[src/rtl/conway_pkg.sv]
// Shared definitions for the serial-to-parallel deserializer: FSM state type,
// default word width and counter sizing helper.
package conway_pkg;

    localparam int DEFAULT_DATA_SIZE = 64;

    typedef enum logic [0:0] {
        IDLE = 1'b0,
        RECV = 1'b1
    } s2p_state_t;

    // Counter must reach data_size-1 without wrapping; one spare bit keeps it simple.
    function automatic int cnt_width(input int n);
        return $clog2(n) + 1;
    endfunction

endpackage

[src/rtl/serial_to_parallel.sv]
// MSB-first serial-to-parallel deserializer with frame sync, valid/ready output
// handshake and a sticky overrun flag for words dropped while the output is full.
module serial_to_parallel
    import conway_pkg::*;
#(
    parameter int data_size = DEFAULT_DATA_SIZE
) (
    input  logic                 CLK,
    input  logic                 RST,
    input  logic                 DATA,
    input  logic                 SHIFT_EN,
    input  logic                 START,
    input  logic                 READY,
    output logic [data_size-1:0] DATA_OUT,
    output logic                 VALID,
    output logic                 BUSY,
    output logic                 OVERRUN
);

    localparam int             CW   = cnt_width(data_size);
    localparam int             SR_W = data_size - 1;
    localparam logic [CW-1:0]  LAST = CW'(data_size - 1);

    // Only data_size-1 bits need holding; the final bit goes straight into the word.
    s2p_state_t            state;
    logic [SR_W-1:0]       sr;
    logic [CW-1:0]         cnt;

    logic [data_size-1:0]  shifted;
    logic                  do_shift;
    logic                  complete;

    assign shifted  = {sr, DATA};
    assign do_shift = (state == RECV) && SHIFT_EN && !START;
    assign complete = do_shift && (cnt == LAST);
    assign BUSY     = (state == RECV);

    always_ff @(posedge CLK or posedge RST) begin
        if (RST) begin
            state <= IDLE;
            sr    <= '0;
            cnt   <= '0;
        end else if (START) begin
            // Frame sync wins over everything; a coincident bit is the first of the new frame.
            state <= RECV;
            sr    <= SHIFT_EN ? SR_W'(DATA) : '0;
            cnt   <= SHIFT_EN ? CW'(1) : '0;
        end else if (do_shift) begin
            if (complete) begin
                state <= IDLE;
                sr    <= '0;
                cnt   <= '0;
            end else begin
                sr    <= shifted[SR_W-1:0];
                cnt   <= cnt + CW'(1);
            end
        end
    end

    always_ff @(posedge CLK or posedge RST) begin
        if (RST) begin
            DATA_OUT <= '0;
            VALID    <= 1'b0;
            OVERRUN  <= 1'b0;
        end else if (complete) begin
            // A handshake on the completing edge frees the slot for the new word.
            if (!VALID || READY) begin
                DATA_OUT <= shifted;
                VALID    <= 1'b1;
            end else begin
                OVERRUN  <= 1'b1;
            end
        end else if (VALID && READY) begin
            VALID <= 1'b0;
        end
    end

endmodule

[config.mk]
export PLATFORM = asap7
export DESIGN_NAME = serial_to_parallel
export DESIGN_NICKNAME = d
export VERILOG_FILES = /design/src/rtl/conway_pkg.sv /design/src/rtl/serial_to_parallel.sv
export SDC_FILE = /design/constraint.sdc
export NUM_CORES = 1
export LEC_CHECK = 0
export ABC_AREA = 0
export ABC_CLOCK_PERIOD_IN_PS = 279
export BUFFER_PORTS_ARGS = -buffer_cell BUFx2_ASAP7_75t_R
export CAP_MARGIN = 20
export CORE_MARGIN = 0.5
export CORE_UTILIZATION = 49
export CORNER = BC
export CTS_CLUSTER_DIAMETER = 10
export DETAILED_ROUTE_END_ITERATION = 10
export GPL_ROUTABILITY_DRIVEN = 0
export PLACE_DENSITY = 0.73
export SLEW_MARGIN = 15
export SYNTH_ARGS = -nofsm -noshare
export SYNTH_HDL_FRONTEND = slang
export SYNTH_SLANG_ARGS = --single-unit
[constraint.sdc]
# times in ps, capacitances in fF
create_clock -name CLK -period 279 [get_ports CLK]
set_clock_uncertainty 20 [all_clocks]
set_input_delay 13.95 -clock CLK [delete_from_list [all_inputs] [get_ports CLK]]
set_output_delay 13.95 -clock CLK [all_outputs]
set_load 1 [all_outputs]
==> flow_summary.ini, run 1 <==
[timing]
finalSetupTns_ps = 0
tightest_slew_ps = 143.1
fmax_ghz = 4.224
slew_headroom = 0.5529
fin_crit_ps = 236.7
worst_slack_ps = 42.26
drv_slew = 0
setup-violations-final = 0
rsz0062_at_grt = false
hold_violations = 0
fin_crit_sh = 0.8485

[drt]
routedWlPerCell_um = 1.805
via_per_inst = 6.704
m2Wirelength_um = 536
drc_errors = 0
topRoutingLayerUsed = M5
routed_wl_um = 1475
vias = 5477
drt_iter0_drc = 125
wl_m3_um = 758
dr_wl_m4_um = 137
drtAntennaViolNets = 0
dr.pass1.iters = 3

[power_and_ir_drop]
switching_share = 0.2704
p_sw_mw = 0.3701
power_frac_seq = 0.377
power.total_mw = 1.369
ir_drop_v = 0.005099
p_leak_nw = 55.33
clkPwrFrac = 0.562
p_per_area_nw_per_um2 = 13010
p_int_mw = 0.9986
p_comb_frac = 0.061

[synthesis]
ys_ff_latch = 137
avgSynthCellArea_sq_um = 0.1795
yosysSeqAreaShare = 0.6078
synth.distinct_cells = 26
yosysWarnings = 1
synth.area.top_cells = DFFASRHQNx1 61%, OAI22x1 11%, AOI21x1 8.5%, OA21x2 7.6%, INVx1 3.7%
syn_inst = 476
yosysTopAreaCell = DFFASRHQNx1
syn_area_sq_um = 85.44
synth_top_area_share = 0.6078

[die]
rows = 48
core_sq_um = 170.1
dieArea_sq_um = 201.8
ios = 73
die_h_um = 14.20
dieWidth_um = 14.20
start_util = 0.5024

[placement]
place_ws_ps = 48.75
hpwl_um = 968.2
post_dp_cell_area_sq_um = 98.24
port_buffers = 72
place_inst = 762

[setup_path]
rrSetupSlack_ps = 42
critical_path_required_ps = 305
crit_type = reg -> reg
end_kind = register
startpoint_type = register
cp_max_fo = 18
cp.arrival_ps = 262

[min_path]
hold_path_class = in -> async

[clock_tree]
cts.reportedPaths.clkPinSlew_ps = 12
root_buffer = BUFx4
clkSinkCount = 137
clk_latency_ps = 61
htreeDepth = 4
cts_made_buffers = 17
cts_tree = built
clockBufferDepth = 2

[cells_and_area]
syn2layout_area_growth_pct = 23.11
diodes = 0
nets = 714
mostFrequentLayoutCells = 137 x DFFASRHQNx1, 137 x TIEHIx1, 95 x BUFx2
stdcell_count = 817
fin_area_sq_um = 105.2
fillers = 836
drive_gt1_frac = 0.3107

[status]
status = finished clean

[global_route]
grt_pass1_vias = 5193
grt.overflow.total = 0
grt_usage = 0.09760
grt_pass1_wl_um = 2482
grt_max_degree = 44

[run]
drv_cap = 0
==> cell usage after synthesis <==
library cell	number
DFFASRHQNx1	137
INVx1	73
OA21x2	64
AOI21x1	62
OAI22x1	62
BUFx3	15
BUFx2	14
BUFx6f	6
OR3x1	5
AND3x1	4
AO21x1	4
NOR2x1	4
OR2x2	4
AND2x2	3
NAND2x1	3
OR4x1	3
AO32x1	2
OA211x2	2
OR5x1	2
AND5x1	1
INVx2	1
NOR3x2	1
OA22x2	1
OAI21x1	1
TIEHIx1	1
XOR2x2	1
==> critical path: stages (launching register included) <==
cell         delay [ps]
DFFASRHQNx1          54
INVx2                19
NAND2x1              20
OR3x2                53
BUFx6f               30
OAI22x1              15
==> power groups by stage <==
stage / logic, mW / registers, mW / clock network [mW]
floorplan: 0.0659 / 0.530 / 0
detailed placement: 0.0759 / 0.528 / 0
global route: 0.0886 / 0.516 / 0.800
finish: 0.0833 / 0.516 / 0.769
global placement: 0.0752 / 0.528 / 0
CTS: 0.0823 / 0.517 / 0.775
==> cells by family (layout without fill, tap and decap cells) <==
kind of cell | after synthesis | count (layout) | share of synthesized area
simple gates | 30 | 30 | 0.03464
flops | 137 | 137 | 0.6078
compound gates | 198 | 198 | 0.2795
xor+xnor | 1 | 1 | 0.001877
buf+inv | 109 | 218 | 0.07560
other cells | 1 | 137 | 0.0005119
==> per-stage QoR <==
stage | util | hold WS [ps]
2_1_floorplan | - | -4.085
3_3_place_gp | 0.5777 | 11.67
3_5_place_dp | 0.5777 | 12.35
4_1_cts | 0.6185 | 2.616
5_1_grt | 0.6185 | 4.210
6_report | 0.6185 | 3.958
==> metal layers <==
layer	track usage	vias up
M1	-	1947
M5	0.03363	0
M2	0.2357	3144
M6	0	0
M3	0.1878	336
M4	0.02631	50
M7	0	-
==> flip-flops by register name (all words and copies together) (netlist names) <==
register / flops
BUSY: 1
DATA_OUT: 64
OVERRUN: 1
cnt: 7
VALID: 1
sr: 63
==> final cells by class <==
cell class	instances	area, sq um	share of cell area
inverters	74	3.281	0.03119
well taps	96	2.799	0.02661
flip-flops and latches	137	51.93	0.4938
clock buffers	23	4.534	0.04311
multi-input cells	229	27.03	0.2570
tie cells	137	5.992	0.05697
clock inverters	9	0.7290	0.006931
repair buffers	112	8.879	0.08442
==> final timing paths <==
kind                            depth (start not counted)           end   start
worst min-delay path                                    7   DATA_OUT[4]     RST
worst max register to register                          5        sr[17]    BUSY
worst max-delay path                                    5        sr[17]    BUSY
worst min register to register                          1  DATA_OUT[63]  sr[62]
min in group CLK                                        7         VALID   READY
max in group asynchronous                               7        sr[22]     RST
==> what timing repair did <==
item | CTS | global route
gates resized for setup | 0 | 0
setup endpoints to repair | 0 | 0
hold buffers | 23 | 0
hold endpoints to repair | 91 | 0
setup buffers | 0 | 0
Power figures use the tool's default switching activity.
==> inputs of run 2 (changes only) <==
--- a/config.mk
+++ b/config.mk
@@ -6,7 +6,7 @@
 export NUM_CORES = 1
 export LEC_CHECK = 0
 export ABC_AREA = 0
-export ABC_CLOCK_PERIOD_IN_PS = 279
+export ABC_CLOCK_PERIOD_IN_PS = 240
 export BUFFER_PORTS_ARGS = -buffer_cell BUFx2_ASAP7_75t_R
 export CAP_MARGIN = 20
 export CORE_MARGIN = 0.5
@@ -15,7 +15,7 @@
 export CTS_CLUSTER_DIAMETER = 10
 export DETAILED_ROUTE_END_ITERATION = 10
 export GPL_ROUTABILITY_DRIVEN = 0
-export PLACE_DENSITY = 0.73
+export PLACE_DENSITY = 0.7
 export SLEW_MARGIN = 15
 export SYNTH_ARGS = -nofsm -noshare
 export SYNTH_HDL_FRONTEND = slang
==> constraint.sdc (replaced) <==
# times in ps, capacitances in fF
create_clock -name CLK -period 240 [get_ports CLK]
set_clock_uncertainty 20 [all_clocks]
set_input_delay 12 -clock CLK [delete_from_list [all_inputs] [get_ports CLK]]
set_output_delay 12 -clock CLK [all_outputs]
set_load 1 [all_outputs]
==> flow_summary.ini, run 2 (synthesis results as in run 1) <==
[clock_tree]
clockBufferDepth = 2
clkSinkCount = 137
cts_tree = built
htreeDepth = 4
cts.reportedPaths.clkPinSlew_ps = 11
root_buffer = BUFx4
clk_latency_ps = 62
ctsResizeCount = 0
cts_made_buffers = 17

[setup_path]
cp_max_fo = 27
crit_type = reg -> reg
r2r_end = sr[0]
startpoint_type = register
critical_path_required_ps = 276
crit_start = cnt[3]
reg2reg_depth = 6
end_kind = register
rrSetupSlack_ps = 9
cp.arrival_ps = 267
reg2reg_from = cnt[3]

[placement]
port_buffers = 72
post_dp_cell_area_sq_um = 98.85
place_inst = 765
place_ws_ps = 23.36
hpwl_um = 962

[die]
die_h_um = 14.20
dieWidth_um = 14.20
dieArea_sq_um = 201.8
ios = 73
start_util = 0.5024
rows = 48
core_sq_um = 170.1

[global_route]
grt_usage = 0.09639
grt_pass1_vias = 5157
grt_max_degree = 42
grt.overflow.total = 0
grt_pass1_wl_um = 2462

[power_and_ir_drop]
switching_share = 0.2471
p_int_mw = 1.252
clkPwrFrac = 0.579
p_per_area_nw_per_um2 = 15640
power.total_mw = 1.664
p_leak_nw = 56.83
ir_drop_v = 0.005284
p_sw_mw = 0.4111
p_comb_frac = 0.060
power_frac_seq = 0.361

[cells_and_area]
largestRegisters = DATA_OUT: 64 flops, sr: 63 flops, cnt: 7 flops
fillers = 842
syn2layout_area_growth_pct = 24.54
mostFrequentLayoutCells = 137 x DFFASRHQNx1, 137 x TIEHIx1, 99 x BUFx2
largest_register_ffs = 64
multi_input_area_sq_um = 27.03
fin_util = 0.6257
fin_area_sq_um = 106.4
nets = 719
diodes = 0
drive_gt1_frac = 0.3154
regMostFlops = DATA_OUT
seqCellArea_sq_um = 51.93
stdcell_count = 822

[drt]
drc_errors = 0
routed_wl_um = 1472
via_per_inst = 6.612
vias = 5435
drtAntennaViolNets = 0
dr.pass1.iters = 3
drt_iter0_drc = 185
routedWlPerCell_um = 1.791

[timing]
tightest_slew_ps = 155.3
drv_slew = 0
setup-violations-final = 0
fin_crit_sh = 0.9645
hold_violations = 0
rsz0062_at_grt = false
hold_slack_ps = 2.840
worst_slack_ps = 8.524
finalSetupTns_ps = 0
fin_crit_ps = 231.5
fmax_ghz = 4.320
slew_headroom = 0.5146

[run]
drv_cap = 0

[status]
status = finished clean

[min_path]
hold_path_class = in -> async
==> run 2: area by class of cell <==
type | count | share of cell area
tie cells | 137 | 0.05632
repair buffers | 117 | 0.09057
flip-flops and latches | 137 | 0.4881
well taps | 96 | 0.02631
multi-input cells | 229 | 0.2540
clock inverters | 3 | 0.002192
clock buffers | 29 | 0.05166
inverters | 74 | 0.03083
==> run 2: power by group through the flow <==
stage,Clock (mW),Combinational [mW],Sequential [mW]
floorplan,0,0.0766,0.616
global placement,0,0.0904,0.614
detailed placement,0,0.0913,0.614
CTS,0.973,0.0990,0.601
global route,1.00,0.106,0.600
finish,0.963,0.0998,0.600
==> run 2: how the worst max path moves through the flow <==
stage | cells past startpoint | endpoint
after floorplan | 6 | DATA_OUT[10]
after global placement | 5 | DATA_OUT[38]
after detailed placement | 5 | DATA_OUT[13]
after CTS | 6 | sr[0]
after global routing | 6 | sr[0]
final | 6 | sr[0]
==> run 2: repair_timing <==
action / in CTS / in global routing
setup buffers: 0 / 0
endpoints found under the hold margin: 159 / 0
hold buffers: 25 / 0
==> run 2: critical path, stage by stage, from the launching register on <==
cell	delay (ps)
DFFASRHQNx1	56
OR2x2	26
OR5x1	39
BUFx6f	24
OA22x2	22
BUFx2	14
AO32x1	22
==> run 2: per-layer routing <==
metal / up-vias / wire, um / GRT usage
M7: - / 0 / 0
M3: 280 / 734 / 0.1835
M5: 0 / 46 / 0.03091
M4: 54 / 121 / 0.02691
M1: 1957 / - / -
M2: 3144 / 570 / 0.2367
M6: 0 / 0 / 0
==> inputs of run 3 (changes only) <==
--- a/config.mk
+++ b/config.mk
@@ -16,6 +16,7 @@
 export DETAILED_ROUTE_END_ITERATION = 10
 export GPL_ROUTABILITY_DRIVEN = 0
 export PLACE_DENSITY = 0.7
+export RECOVER_POWER = 25
 export SLEW_MARGIN = 15
 export SYNTH_ARGS = -nofsm -noshare
 export SYNTH_HDL_FRONTEND = slang
==> flow_summary.ini, run 3 (synthesis results as in run 1) <==
[status]
status = finished clean

[drt]
drt_iter0_drc = 179
routed_wl_um = 1474
via_per_inst = 6.634
drc_errors = 0
dr_wl_m4_um = 121
wl_m3_um = 733
m2Wirelength_um = 572
dr.pass1.iters = 3
drtAntennaViolNets = 0
vias = 5453
routedWlPerCell_um = 1.793

[clock_tree]
root_buffer = BUFx4
cts_tree = built
postCtsSetupBuffers = 0
clockBufferDepth = 2
ctsResizeCount = 0
cts_hold_buf = 25
htreeDepth = 4
clk_latency_ps = 62
cts.reportedPaths.clkPinSlew_ps = 12
cts_made_buffers = 17
clkSinkCount = 137

[cells_and_area]
largestRegisters = DATA_OUT: 64 flops, sr: 63 flops, cnt: 7 flops
nets = 719
mostFrequentLayoutCells = 137 x DFFASRHQNx1, 137 x TIEHIx1, 102 x BUFx2
syn2layout_area_growth_pct = 24.25
drive_gt1_frac = 0.3140
diodes = 0
regMostFlops = DATA_OUT
largest_register_ffs = 64

[setup_path]
cp_max_fo = 27
startpoint_type = register
slowest_stage = DFFASRHQNx1
reg2reg_from = cnt[3]
end_kind = register
reg2reg_depth = 6
path_cells = OR2x2 -> OR5x1 -> BUFx6f -> OA22x2 -> BUFx2 -> AO32x1
rrSetupSlack_ps = 8
critical_path_required_ps = 275
crit_path_max_incr_delay_ps = 56
crit_family = simple AND/OR/NAND/NOR gates
path_buf_inv = 2
r2r_end = sr[0]
cp.arrival_ps = 267
crit_type = reg -> reg

[run]
drv_cap = 0

[timing]
drv_slew = 0
rsz0062_at_grt = false
slew_headroom = 0.5220
hold_violations = 0
finalSetupTns_ps = 0
worst_slack_ps = 8.383
fmax_ghz = 4.317
setup-violations-final = 0
fin_crit_ps = 231.6
fin_crit_sh = 0.9651
tightest_slew_ps = 153.0

[global_route]
grt_max_degree = 42
grt.overflow.total = 0
grt_pass1_wl_um = 2462
grt_usage = 0.09639
grt_pass1_vias = 5157

[die]
rows = 48
start_util = 0.5024
dieArea_sq_um = 201.8
core_sq_um = 170.1
die_h_um = 14.20
ios = 73
dieWidth_um = 14.20

[power_and_ir_drop]
ir_drop_v = 0.005279
p_per_area_nw_per_um2 = 15660
p_leak_nw = 56.54

[min_path]
whs_endpoint = BUSY
hold_path_class = in -> reg
hold_start = START
min_path_cells = 6

[placement]
hpwl_um = 962
place_ws_ps = 23.36
port_buffers = 72
run 3: cell count changes in the layout (fill, tap and decap cells not counted):
cell,previous run,this run
INVx1,72,73
BUFx2,99,102
BUFx6f,14,11
INVx3,3,2
run 3: worst min-delay path: stages:
cell,delay [ps]
BUFx2,11
BUFx2,12
BUFx2,14
BUFx2,18
OA22x2,17
BUFx2,13
run 3: per-stage QoR:
step | std cells | total power, mW | hold slack [ps] | cell area (sq um) | util
floorplan | 612 | 0.6927 | -6.035 | 91.40 | -
global placement | 765 | 0.7040 | 9.496 | 98.85 | 0.5813
detailed placement | 765 | 0.7050 | 9.542 | 98.85 | 0.5813
CTS | 822 | 1.672 | 1.261 | 106.4 | 0.6257
global route | 822 | 1.708 | 2.664 | 106.2 | 0.6242
finish | 822 | 1.663 | 4.396 | 106.2 | 0.6242
run 3: worst max-delay path by stage:
stage                      start      endpoint  slack [ps]  cells after the start
after detailed placement  cnt[3]  DATA_OUT[13]          23                      5
after global routing      cnt[3]         sr[0]           6                      6
after global placement    cnt[3]  DATA_OUT[38]          28                      5
after floorplan           cnt[3]  DATA_OUT[10]          30                      6
final                     cnt[3]         sr[0]           8                      6
after CTS                 cnt[3]         sr[0]          11                      6
run 3: layer usage:
metal  part of all wire  vias to the layer above  track usage
M1                    -                     1957            -
M2                 0.39                     3154       0.2367
M3                 0.50                      286       0.1835
M4                0.082                       56      0.02691
M5                0.031                        0      0.03091
M6                    0                        0            0
M7                    0                        -            0
run 3: power breakdown:
group          total, mW  leakage [nW]  internal [mW]  switching (mW)
logic             0.0979          35.7         0.0214          0.0764
registers          0.601          15.6          0.598         0.00288
clock network      0.964          5.28          0.632           0.332
total               1.66          56.5           1.25           0.411
run 3: layout make-up:
class	instances	area, sq um
repair buffers	117	9.419
fillers	844	63.90
well taps	96	2.799
clock inverters	3	0.2333
multi-input cells	229	27.03
inverters	74	3.251
tie cells	137	5.992
flip-flops and latches	137	51.93
clock buffers	29	5.497
